**src/rtl/msg_serializer.sv**
```systemverilog
// msg_serializer: splits one message into AXI-Stream beats; MSG_SERIALIZER_STATS_EN adds sent/errored message counters
module msg_serializer #(
  parameter int MAX_MSG_BYTES = 32,
  parameter int DATA_BYTES    = 8,
  parameter int LEN_W         = $clog2(MAX_MSG_BYTES + 1)
) (
  input  logic                       clk,
  input  logic                       rst,
  input  logic [8*MAX_MSG_BYTES-1:0] msg_data,
  input  logic [LEN_W-1:0]           msg_len,
  input  logic                       msg_error,
  input  logic                       msg_valid,
  output logic                       msg_ready,
  output logic [8*DATA_BYTES-1:0]    m_tdata,
  output logic [DATA_BYTES-1:0]      m_tkeep,
  output logic                       m_tlast,
  output logic                       m_tuser,
  output logic                       m_tvalid,
  input  logic                       m_tready,
  output logic [15:0]                stat_msgs,
  output logic [15:0]                stat_errs
);
  localparam int NB = MAX_MSG_BYTES / DATA_BYTES;
  localparam int IW = NB > 1 ? $clog2(NB) : 1;
  typedef enum logic {IDLE, SEND} state_t;
  state_t state, state_n;
  logic [8*MAX_MSG_BYTES-1:0] msg_q;
  logic [LEN_W-1:0] len_q, len_eff;
  logic err_q, hs, acc, load;
  logic [IW-1:0] idx, idx_n;
  int rem;
  assign len_eff = msg_len > LEN_W'(MAX_MSG_BYTES) ? LEN_W'(MAX_MSG_BYTES) : msg_len;
  assign m_tvalid = state == SEND;
  assign hs = m_tvalid && m_tready;
  assign msg_ready = state == IDLE || (hs && m_tlast);
  assign acc = msg_valid && msg_ready;
  assign load = acc && len_eff != '0;
  // rem is the count of captured bytes from the current beat onward
  always_comb begin
    rem = int'(len_q) - int'(idx) * DATA_BYTES;
    m_tkeep = '0;
    m_tdata = '0;
    for (int b = 0; b < DATA_BYTES; b++) begin
      m_tkeep[b] = m_tvalid && b < rem;
      m_tdata[8*b +: 8] = m_tkeep[b] ? msg_q[8*(int'(idx)*DATA_BYTES + b) +: 8] : 8'h00;
    end
  end
  assign m_tlast = m_tvalid && rem <= DATA_BYTES;
  assign m_tuser = m_tlast && err_q;
  always_comb begin
    state_n = state;
    idx_n = idx;
    if (load) begin
      state_n = SEND;
      idx_n = '0;
    end else if (hs && m_tlast) begin
      state_n = IDLE;
      idx_n = '0;
    end else if (hs) idx_n = idx + 1'b1;
  end
  always_ff @(posedge clk or posedge rst)
    if (rst) begin
      state <= IDLE;
      idx <= '0;
      msg_q <= '0;
      len_q <= '0;
      err_q <= 1'b0;
    end else begin
      state <= state_n;
      idx <= idx_n;
      if (load) begin
        msg_q <= msg_data;
        len_q <= len_eff;
        err_q <= msg_error;
      end
    end
`ifdef MSG_SERIALIZER_STATS_EN
  logic [15:0] msgs_q, errs_q;
  always_ff @(posedge clk or posedge rst)
    if (rst) begin
      msgs_q <= '0;
      errs_q <= '0;
    end else if (hs && m_tlast) begin
      if (msgs_q != 16'hFFFF) msgs_q <= msgs_q + 1'b1;
      if (m_tuser && errs_q != 16'hFFFF) errs_q <= errs_q + 1'b1;
    end
  assign stat_msgs = msgs_q;
  assign stat_errs = errs_q;
`else
  assign stat_msgs = '0;
  assign stat_errs = '0;
`endif
endmodule

```
**config.mk**
```make
export PLATFORM = asap7
export DESIGN_NAME = msg_serializer
export DESIGN_NICKNAME = d
export VERILOG_FILES = /design/src/rtl/msg_serializer.sv
export SDC_FILE = /design/constraint.sdc
export NUM_CORES = 1
export LEC_CHECK = 0
export BUFFER_PORTS_ARGS = -buffer_cell BUFx2_ASAP7_75t_R
export CAP_MARGIN = 10
export CORE_ASPECT_RATIO = 0.6
export CORE_MARGIN = 1
export CORE_UTILIZATION = 30
export CORNER = BC
export DETAILED_ROUTE_END_ITERATION = 10
export SLEW_MARGIN = 20
export SYNTH_ARGS = -nofsm -noshare
export SYNTH_HDL_FRONTEND = slang
export SYNTH_SLANG_ARGS = --single-unit
```
**constraint.sdc**
```tcl
# times in ps, capacitances in fF
create_clock -name clk -period 643 [get_ports clk]
set_input_delay 32.15 -clock clk [delete_from_list [all_inputs] [get_ports clk]]
set_output_delay 32.15 -clock clk [all_outputs]
set_load 0.5 [all_outputs]
```
==> results of run 1 <==
[cell families after synthesis]
kind of cell	count (synthesis)	share of synthesized area [%]
other	2	0.0411
AO/OA/AOI/OAI	468	23.5
buffers and inverters	437	11.5
AND/OR/NAND/NOR	418	17.2
adder cells (fa/ha/maj)	1	0.0959
XOR/XNOR	3	0.233
flip-flops	266	47.4
[sequential cells by signal, summed over array words and instances, names as in the netlist]
name	cells
msg_q	256
len_q	6
idx	2
err_q	1
m_tvalid	1
[power by group]
group	internal [mW]	switching [mW]	total, mW
Combinational	1.43	1.25	2.69
Clock	0.255	0.242	0.497
Sequential	1.13	0.168	1.30
[what timing repair did]
| item | CTS | global route |
|---|---|---|
| setup buffers | 0 | 0 |
| hold endpoints to repair | 298 | 21 |
| hold buffers | 347 | 21 |
[worst min-delay path, stage by stage]
cell    delay (ps)
BUFx2           10
BUFx2           12
OR3x1           17
OA21x2          12
[cell usage after synthesis]
| library cell | number | area share [%] |
|---|---|---|
| OA211x2 | 128 | 7.0 |
| OR3x1 | 260 | 11 |
| AND3x1 | 4 | 0.16 |
| AO22x2 | 1 | 0.069 |
| NAND2x1 | 132 | 5.4 |
| TIELOx1 | 1 | 0.021 |
| BUFx2 | 148 | 5.1 |
| AOI211x1 | 1 | 0.082 |
| AO21x1 | 3 | 0.12 |
| TIEHIx1 | 1 | 0.021 |
| AND2x2 | 2 | 0.082 |
| BUFx4f | 6 | 0.33 |
| BUFx3 | 10 | 0.41 |
| AOI221x1 | 1 | 0.096 |
| DFFASRHQNx1 | 266 | 47 |
| AOI21x1 | 2 | 0.11 |
| AO32x1 | 2 | 0.11 |
| XOR2x2 | 2 | 0.15 |
| AO221x1 | 1 | 0.069 |
| BUFx6f | 2 | 0.14 |
| NOR2x1 | 6 | 0.25 |
| INVx1 | 271 | 5.6 |
| FAx1 | 1 | 0.096 |
| OAI21x1 | 6 | 0.33 |
| OR2x2 | 5 | 0.21 |
| OA21x2 | 323 | 15 |
| OR4x1 | 6 | 0.29 |
| AND4x1 | 3 | 0.14 |
| XNOR2x1 | 1 | 0.082 |
[per-layer routing]
metal  track usage [%]  vias up
M7                   0        -
M6                   0        0
M5                1.89        0
M4                2.66      266
M3                15.9     1299
M2                21.8    10027
M1                   -     6698
[placed cells by master, fill, tap and decap left out, drive strengths merged]
master,count
AO32,2
OA211,128
OAI21,6
NOR2,6
TIEHI,266
TIELO,32
AND2,2
AOI221,1
OR4,6
FA,1
AND4,3
OA21,323
CKINVDC,1
AO21,3
AOI211,1
OR2,5
XNOR2,1
BUF,753
DFFASRHQN,266
AOI21,2
INV,276
NAND2,132
XOR2,2
OR3,260
AO221,1
AO22,1
AND3,4
[area by class of cell]
cell class                      count  area share (%)
Sequential cell                   266            35.9
Clock buffer                       22            2.03
Clock inverter                      6           0.311
Tap cell                          191            1.98
Timing Repair Buffer              731            19.8
Tie cell                          298            4.64
Inverter                          271            4.23
Multi-Input combinational cell    890            31.1
[through the flow]
step / setup WS [ps] / area [sq um] / utilization, %
final: 58.5 / 281 / 39.9
after global routing: 46.3 / 281 / 39.9
after CTS: 192 / 278 / 39.5
after detailed placement: 234 / 246 / 34.9
after global placement: 230 / 246 / 34.9
after floorplan: 104 / 226 / -
[worst max-delay path by stage]
stage	end	slack, ps	cells after the start
floorplan	err_q	104	1
detailed placement	msg_q[247]	234	8
global route	len_q[3]	46	13
global placement	len_q[3]	230	10
CTS	m_tdata[50]	192	5
finish	len_q[3]	59	13
==> run summary, run 1 <==
The cell that appears most often on the critical path is BUFx16f. The clock buffer count from CTS came out at 16. The post-route netlist has between 40% and 50% of its cells at a drive strength greater than 1.

The maximum number of pins on one net before global-route repair came out at around 160. The number of synthesized register bits came out at between 200 and 300. The final setup violation count came out at 0. The maximum net fanout on the critical path is 79.

The required time of the critical path is around 700 ps. The final critical path takes up about nine tenths of the cycle. The shortest clock period the worst path allows after layout is slightly below 600 ps. The routed layout has roughly 18000 vias. After detailed routing, the number of remaining DRC violations is 0. The per-cell routed wire length is around 2.3 um. The flow ran to the end, and the final reports show no timing, DRC or antenna violations.

The worst setup path is of the reg2reg kind. In the detailed route, the total length drawn on M4 is ~700 um. The upper clock frequency limit came out at about 1700 MHz. The number of max-cap violations is 0. The routed length on M2 came out at approximately 2.4 mm. The global placement routability congestion is ~0.54. The number of levels the H-tree was split into came out at 1. Measured against its own limit, the worst slew margin works out to between 20% and 30%.

The net total in the final layout is 2742. Setup repair after global routing left no endpoint under its margin. The pin slew with the least headroom to its limit is around 230 ps. The length in cells of the worst reg-to-reg path is 13. The overall fraction of global-route tracks in use is between 8 and 9%. The arrival time of data at the critical path endpoint is roughly 640 ps. The worst hold path begins at msg_data[172].

The root buffer cell chosen for the clock tree is BUFx8. The cell area power density is 16000 nW/um^2. TritonCTS built the clock tree. The floorplan die area is around 820 sq um. The placeable core region is ~700 sq um.

For this run, the register share of the synthesized area comes to 47.4%. The layout-stage area growth over the synthesis result came out at 32.0%. The detailed-route vias per instance is about 6.8. The worst hold path class is in2reg. The M3 layer wire length in the routed design came out at roughly 2.7 mm.

The total number of placement rows came out at 76. The static leakage is about 140 nW. The via count of the first global-routing pass was 16776. The worst slack on hold paths came out at ~3.9 ps. Counting the fill cells in the layout gives about 3500. The HPWL after detailed placement is between 3 and 4 mm. The netlist area before placement is approximately 210 sq um.

The storage element area came out at between 100 and 150 sq um. On the final layout, the worst clock skew is around 8.2 ps. The total area of multi-input combinational cells is 87.5 sq um. In this run the critical register-to-register path is launched from len_q[3]. The final hold violation count came out at 0. The number of search-and-repair iterations in the first detailed-routing pass came out at 4. Setup total negative slack on the finished layout was measured at 0 ps. Tracing the worst setup path back leads to its startpoint at len_q[3]. The buffer levels on the longest clock path is 3. Wires add up to approximately 6.1 mm.

The sum of buffers and inverters on the critical path is 7. The highest layer touched by signal routing is M5. The worst setup path is launched from a register. The count of routing violations after the opening detailed-route iteration is roughly 400.

The max-slew violation count is 0. The capture endpoint of the worst hold path is msg_q[172]. The family with the most delay on the worst path is buffers and inverters. The endpoint of the most critical register-to-register path is len_q[3]. The endpoint class of the critical path is a register. The height of the die came out at around 23 um. The worst register-to-register path has a setup slack of between 50 and 60 ps.

The count of warnings emitted by yosys came out at 1. The gate count of the mapped netlist is approximately 1600. The signal on the critical path passes through NAND2x1 > FAx1 > AND4x1 > AOI221x1 > BUFx6f > BUFx16f > BUFx6f > BUFx16f > BUFx16f > OR4x1 > BUFx2 > OAI21x1 > BUFx2. The clock edge transition at the registers on the reported setup and hold paths is between 15 and 20 ps. Global routing finished with a remaining overflow of 0. The number of cells on the worst hold path came out at 4. On the worst path, the slowest cell contributes a delay of ~58 ps. IR analysis of the VDD net gives a maximum drop of between 6000 and 7000 uV. Pin placement for this block handled between 300 and 400 I/O pins. The largest individual stage delay along the critical path comes from the cell DFFASRHQNx1.

The clock latency on the worst-skew pair came out at slightly below 70 ps. The initial core utilization is 30.2%. The count of distinct cell types in the synthesized netlist is 29.

The antenna cell count is 0. The port buffer count came out at approximately 340. The die extent in x is 36.4 um. The number of non-filler instances in the completed layout is 2675. The synthesized area divided by synthesized cell count is approximately 0.13 sq um.

The number of clock sinks came out at between 200 and 300. The number of cells after detailed placement came out at between 2000 and 2500. The global-route wire length before repair came out at 9.14 mm. The number of gates resized after CTS was 0.

The overall power after layout came out at approximately 4.5 mW. The count of nets left with antenna violations once routing finished came out at 0.
Power figures use the tool's default switching activity.
==> inputs of run 2 (changes only) <==
--- a/config.mk
+++ b/config.mk
@@ -16,3 +16,4 @@
 export SYNTH_ARGS = -nofsm -noshare
 export SYNTH_HDL_FRONTEND = slang
 export SYNTH_SLANG_ARGS = --single-unit
+export TNS_END_PERCENT = 5
==> constraint.sdc (replaced) <==
# times in ps, capacitances in fF
create_clock -name clk -period 540 [get_ports clk]
set_input_delay 27 -clock clk [delete_from_list [all_inputs] [get_ports clk]]
set_output_delay 27 -clock clk [all_outputs]
set_load 0.5 [all_outputs]
==> run 2 against run 1 <==
Compared with the run above:
- combinational power increased by 18%
- critical path depth down 1
- clock skew down 0.80 ps
- clock-buffer cell count is 3 lower
- critical path type unchanged
- die area unchanged
- clock power rose by 1%
- first-iteration DRC count rose by 16%
- routed wire length is 1.4% higher
- via count increased by 4.6%
- setup slack better by 46 ps
- non-clock buffer count grew 161
- total power up 17%
==> run summary, run 2 (same netlist as run 1, synthesis figures left out) <==
The floorplan die area came out at 823 sq um (unchanged). The count of routing violations after the opening detailed-route iteration is 467 (+16%). The max-slew violation count is 0 (unchanged). The port buffer count is 342 (unchanged). The most numerous cell type found on the critical path is BUFx2. The final instance area came to 291 sq um (+3.5%). The buffer levels on the longest clock path is 3 (unchanged).

The worst setup path is launched from a register. The total M4 wirelength after detailed routing is 692 um (-1.3%). The detailed-route vias per instance is 6.76 (-1.1%).

On the critical path, the stage with the largest delay is an instance of DFFASRHQNx1. The number of search-and-repair iterations in the first detailed-routing pass was 4 (unchanged). The cell family contributing the most delay on the critical path is buffers and inverters. The residual overflow from global routing came out at 0 (unchanged). The overall fraction of global-route tracks in use is 8.69% (+0.092 points). The number of max-cap violations is 0 (unchanged).

The count of antenna-violating nets left after detailed routing is 0 (unchanged). The upper clock frequency limit is 2300 MHz (+34%). The routed length on M2 was 2.39 mm (-1.1%). The number of levels the H-tree was split into is 1 (unchanged). The sum of buffers and inverters on the critical path came out at 5 (-2).

The clock buffer count from CTS came out at 15 (-1). The longest individual stage delay on the worst path is 58 ps (about the same). The endpoint class of the critical path is a register. In the final layout, the registers with the most flip-flops are msg_q: 256 flops, len_q: 6 flops, idx: 2 flops.

The total vias in the final route is 19126 (+4.6%). The cell area power density is 18000 nW/um^2 (+13%). The antenna cell count is 0 (unchanged). The required time of the critical path came out at 590 ps (-111 ps). The maximum number of pins on one net before global-route repair is 166 (+7.1%). The per-cell routed wire length came out at 2.18 um (-4.1%). The worst clock skew was 7.41 ps (-0.802 ps). The max-slew headroom at the worst pin was 34.0% (+6.6 points). The signal on the critical path passes through INVx1 > NAND2x1 > FAx1 > XOR2x2 > AND4x1 > AOI221x1 > BUFx6f > BUFx3 > OR4x1 > BUFx2 > OAI21x1 > BUFx2.

The final setup violation count is 0 (unchanged). The M3 layer wire length in the routed design is 2.81 mm (+4.6%). The number of ports placed on the die boundary is 375 (unchanged). The number of cells upsized or downsized after cts came out at 0 (unchanged). The final core utilization came out at 41.3% (+1.4 points).

The share of the clock period used by the worst path is 80.6% (-10 points). The clock edge transition at the registers on the reported setup and hold paths came out at 16 ps (about the same). The HPWL after detailed placement is 3.91 mm (+1.7%). The register with the most flip-flops is msg_q.

The die extent in x came out at 36.4 um (unchanged). The number of clock sinks is 266 (unchanged). The number of remaining DRC errors came to 0 (unchanged).

TritonCTS built the clock tree. Setup repair after global routing left no endpoint under its margin. The worst hold path belongs to the class in2reg. The number of buffers inserted to repair setup after CTS is 0 (unchanged). The aggregate routed wire length is 6.16 mm (+1.4%). The via count of the first global-routing pass is 17852 (+6.4%). The final hold violation count came out at 0 (unchanged). The total number of placement rows came out at 76 (unchanged). Leaving out fill and tap cells, the most frequent cells in the layout are 866 x BUFx2, 323 x OA21x2, 269 x INVx1. The clock latency on the worst-skew pair is 67 ps (-2 ps). The library cell used most frequently in the layout, excluding fill and tap cells, is BUFx2. The shortest clock period the worst path allows after layout is 435 ps (-149 ps). The maximum net fanout on the critical path came to 83 (+5.1%). The aggregate negative setup slack is 0 ps (unchanged). The height of the die is 22.6 um (unchanged). The placed instance area came out at 246 sq um (about the same). The global placement routability congestion came out at 0.555 (+1.8%). The critical path is of the reg2reg type. The clock root buffer master is BUFx8. The share of layout cells above drive strength 1 is 52.2% (+3.0 points).

The net total in the final layout came out at 2902 (+5.8%). The arrival time of data at the critical path endpoint is 485 ps (-157 ps). The peak supply drop is 7960 uV (+20%).

The pin slew with the least headroom to its limit came to 211 ps (-21.1 ps). The placeable core region was 705 sq um (unchanged). The initial core utilization is 30.2% (unchanged). The number of non-filler instances in the completed layout came out at 2829 (+5.8%). The run finished with clean final reports.

The flip-flop count of the largest register after layout came to 256 (unchanged). The layout-stage area growth over the synthesis result came out at 36.7%. The number of cells after detailed placement is 2282 (+0.31%). The global-route wire length before repair is 9.34 mm (+2.2%). The static leakage was 146 nW (+4.2%).
run 2: changes by cell type in the layout (fill, tap and decap cells not counted), moves of 2 or more:
cell and delta:
BUFx16f -3, BUFx12 -2, BUFx3 +10, INVx4 -3
BUFx2 +153
run 2: layout make-up:
class                   instances  area [sq um]
clock inverters                 2         0.175
inverters                     271          11.9
well taps                     191          5.57
multi-input cells             890          87.5
clock buffers                  19          4.77
fillers                      3428           414
flip-flops and latches        266           101
repair buffers                892          67.1
tie cells                     298          13.0
run 2: worst paths after layout:
check,start,endpoint,slack [ps],depth (start not counted)
setup / recovery,idx[0],len_q[1],105,12
hold / removal,msg_data[10],msg_q[10],1,4
setup reg to reg,idx[0],len_q[1],105,12
hold reg to reg,msg_q[68],msg_q[68],49,2
max in group asynchronous,rst,msg_q[54],406,4
min in group asynchronous,rst,msg_q[29],10,3
run 2: repair_timing:
item,4_1_cts,5_1_grt
setup endpoints to repair,0,0
hold buffers,461,60
endpoints found under the hold margin,281,42
run 2: power by group:
part / switching [mW] / internal, mW / leakage (nW)
registers: 0.204 / 1.35 / 32.5
logic: 1.51 / 1.68 / 109
clock network: 0.259 / 0.246 / 4.78
total: 1.97 / 3.27 / 146
run 2: routing by layer:
metal / part of all wire (%) / up-vias / track usage [%]
M3: 46 / 1359 / 17.1
M7: 0 / - / 0
M1: - / 7013 / -
M2: 39 / 10465 / 21.2
M4: 11 / 289 / 2.45
M6: 0 / 0 / 0
M5: 4.2 / 0 / 1.82
run 2: worst min-delay path, delay by kind of cell:
family | cells | cell delay, ps
compound gates | 1 | 12
buf+inv | 2 | 23
simple gates | 1 | 18
run 2: through the flow:
step	power, mW	setup slack [ps]	hold slack (ps)
3_3_place_gp	4.60	132	41.6
2_1_floorplan	4.09	6.24	28.3
4_1_cts	5.21	101	-12.4
6_report	5.24	105	1.26
3_5_place_dp	4.63	125	41.5
5_1_grt	5.44	97.3	0.0839
==> inputs of run 3 (changes only) <==
==> constraint.sdc (replaced) <==
# times in ps, capacitances in fF
create_clock -name clk -period 370 [get_ports clk]
set_input_delay 18.5 -clock clk [delete_from_list [all_inputs] [get_ports clk]]
set_output_delay 18.5 -clock clk [all_outputs]
set_load 0.5 [all_outputs]
==> run 3 against run 2 <==
Compared with the run above:
- critical path depth decreased by 5
- sequential share of layout area fell by 1.3 points
- setup slack worse by 96 ps
- design area rose by 3.8%
- via count increased by 2.6%
- first-iteration DRC count up 5.8%
- hold slack improved by 0.42 ps
- clock skew decreased by 1.2 ps
- combinational power increased by 50%
- die area unchanged
- sequential cell count did not move
- critical path type is now reg2out
- largest cell class unchanged
- largest power group unchanged
==> run summary, run 3 (same netlist as run 1, synthesis figures left out) <==
The global-route wire length before repair is 9.48 mm (+1.6%). The height of the die was 22.6 um (unchanged). The flip-flop count of the largest register after layout is 256 (unchanged). The final core utilization came to 42.8% (+1.6 points). The flow ran to the end, and the final reports show no timing, DRC or antenna violations. Setup repair after global routing could not meet its margin everywhere.

TritonCTS built the clock tree. The pin slew with the least headroom to its limit came to 170 ps (-41.3 ps). The upper clock frequency limit came out at ~2800 MHz. The aggregate negative setup slack came out at 0 ps (unchanged). The clock latency on the worst-skew pair was 66 ps (about the same). The worst setup path is captured at an output port.

The net total in the final layout was 3044 (+4.9%). The number of search-and-repair iterations in the first detailed-routing pass came out at 4 (unchanged). The via count of the first global-routing pass came out at 17439 (-2.3%). Ranked by flip-flop count, first place goes to msg_q. CTS placed an instance of BUFx8 at the clock tree root. The buffer levels on the longest clock path came to 3 (unchanged). The max-slew headroom at the worst pin is 46.9% (+13 points). The shortest clock period the worst path allows after layout is roughly 360 ps.

The worst clock skew came to 6.18 ps (-1.23 ps). STA classifies the critical path startpoint as a register. The maximum number of pins on one net before global-route repair came out at 105 (-37%).

The required time of the critical path is 352 ps (-239 ps). The HPWL after detailed placement was 4.07 mm (+4.2%). Dividing the final minimum period by the clock period gives between 90% and 100%. The cell area power density is 26000 nW/um^2 (+44%).

The initial core utilization was 30.2% (unchanged). The static leakage is 158 nW (+8.0%). The layout-stage area growth over the synthesis result is 41.9%. The maximum net fanout on the critical path is 74 (-11%). The per-cell routed wire length came out at 2.13 um (-2.2%). The floorplan die area is 823 sq um (unchanged).

The max-slew violation count is 0 (unchanged). The total number of placement rows was 76 (unchanged). The library cell used most frequently in the layout, excluding fill and tap cells, is BUFx2. The final instance area came out at 302 sq um (+3.8%). In the layout the commonest cells are 990 x BUFx2, 323 x OA21x2, 269 x INVx1. The count of routing violations after the opening detailed-route iteration is 494 (+5.8%). The standard cell with the maximum stage delay on the critical path is DFFASRHQNx1.

The largest registers in the layout are msg_q: 256 flops, len_q: 6 flops, idx: 2 flops. The peak supply drop is 8480 uV (+6.5%). The number of max-cap violations came out at 0 (unchanged).

The placeable core region is 705 sq um (unchanged). The detailed-route vias per instance is 6.60 (-2.4%). Traced cell by cell, the critical path runs through BUFx3 > BUFx6f > BUFx16f > NAND2x1 > OA211x2 > OA21x2 > BUFx2. The aggregate routed wire length is 6.33 mm (+2.7%).

The residual overflow from global routing is 0 (unchanged). The overall fraction of global-route tracks in use is 8.86% (+0.17 points). The longest individual stage delay on the worst path is 44 ps (-14 ps). The arrival time of data at the critical path endpoint is 343 ps (-143 ps). The number of remaining DRC errors came out at 0 (unchanged). The port buffer count is 342 (unchanged). The total vias in the final route came to 19625 (+2.6%). The number of ports placed on the die boundary came out at 375 (unchanged). The class of the most critical setup path is reg2out. The number of levels the H-tree was split into came out at 1 (unchanged). The placed instance area is 248 sq um (+0.77%). The final setup violation count is 0 (unchanged). The clock buffer count from CTS came out at 15 (unchanged). The number of clock sinks came out at 266 (unchanged).

The count of antenna-violating nets left after detailed routing is 0 (unchanged). The clock edge transition at the registers on the reported setup and hold paths is 18 ps (+2 ps). The antenna cell count was 0 (unchanged). The share of layout cells above drive strength 1 came out at 54.7% (+2.5 points). The worst hold path class is in2reg. The final hold violation count came out at 0 (unchanged). The global placement routability congestion is 0.557 (+0.45%). The layout filler cell count is 3468 (+1.2%).

The die extent in x is 36.4 um (unchanged).
run 3: changes by cell type in the layout (fill, tap and decap cells not counted), sizes merged:
| cell | before | now |
|---|---|---|
| BUF | 911 | 1056 |
| CKINVDC | 0 | 1 |
| INV | 273 | 271 |
run 3: final timing paths:
check	startpoint	endpoint	slack, ps	cells after the start
hold / removal	msg_data[195]	msg_q[195]	2	5
min in group asynchronous	rst	msg_q[31]	8	5
setup / recovery	idx[0]	m_tdata[37]	9	7
hold reg to reg	len_q[2]	len_q[2]	47	1
max in group asynchronous	rst	msg_q[148]	298	5
setup reg to reg	len_q[3]	msg_q[166]	13	10
run 3: final cells by class:
cell class / instances / area, sq um / share of cell area (%)
clock buffers: 22 / 5.55 / 1.84
clock inverters: 1 / 0.321 / 0.106
inverters: 271 / 11.9 / 3.95
multi-input cells: 890 / 87.5 / 29.0
flip-flops and latches: 266 / 101 / 33.4
well taps: 191 / 5.57 / 1.84
tie cells: 298 / 13.0 / 4.32
repair buffers: 1034 / 77.2 / 25.6
run 3: through the flow:
stage          hold slack (ps)  setup slack [ps]  cells  total power, mW
3_5_place_dp              35.0              47.7   2300             6.81
3_3_place_gp              35.2              54.5   2300             6.78
6_report                  1.69              8.66   2973             7.85
5_1_grt                 0.0112            -0.239   2973             8.15
2_1_floorplan             19.8              68.0   1891             5.95
4_1_cts                  -21.8            -0.489   2790             7.82
run 3: critical path, delay by kind of cell, from the launching register on:
family	cells	cell delay [ps]
AO/OA/AOI/OAI	2	39
AND/OR/NAND/NOR	1	25
flip-flops	1	44
buffers and inverters	4	114
run 3: power breakdown:
part           total (mW)  switching, mW  leakage [nW]  internal [mW]
sequential           2.26          0.294          32.5           1.97
combinational        4.78           2.25           119           2.53
clock               0.805          0.387          5.50          0.418
total                7.85           2.93           158           4.92
run 3: metal layers:
| metal | wire (um) | share of wire, % | vias up | track usage, % |
|---|---|---|---|---|
| M7 | 0 | 0 | - | 0 |
| M6 | 0 | 0 | 0 | 0 |
| M5 | 277 | 4.4 | 0 | 1.78 |
| M4 | 716 | 11 | 270 | 2.69 |
| M3 | 2940 | 46 | 1397 | 17.2 |
| M2 | 2390 | 38 | 10659 | 21.8 |
| M1 | - | - | 7299 | - |
run 3: what timing repair did:
item	4_1_cts	5_1_grt
setup buffers	1	1
hold buffers	466	181
gates resized for setup	0	4
pin swaps	0	1
endpoints found under the hold margin	308	92
endpoints found under the setup margin	9	28
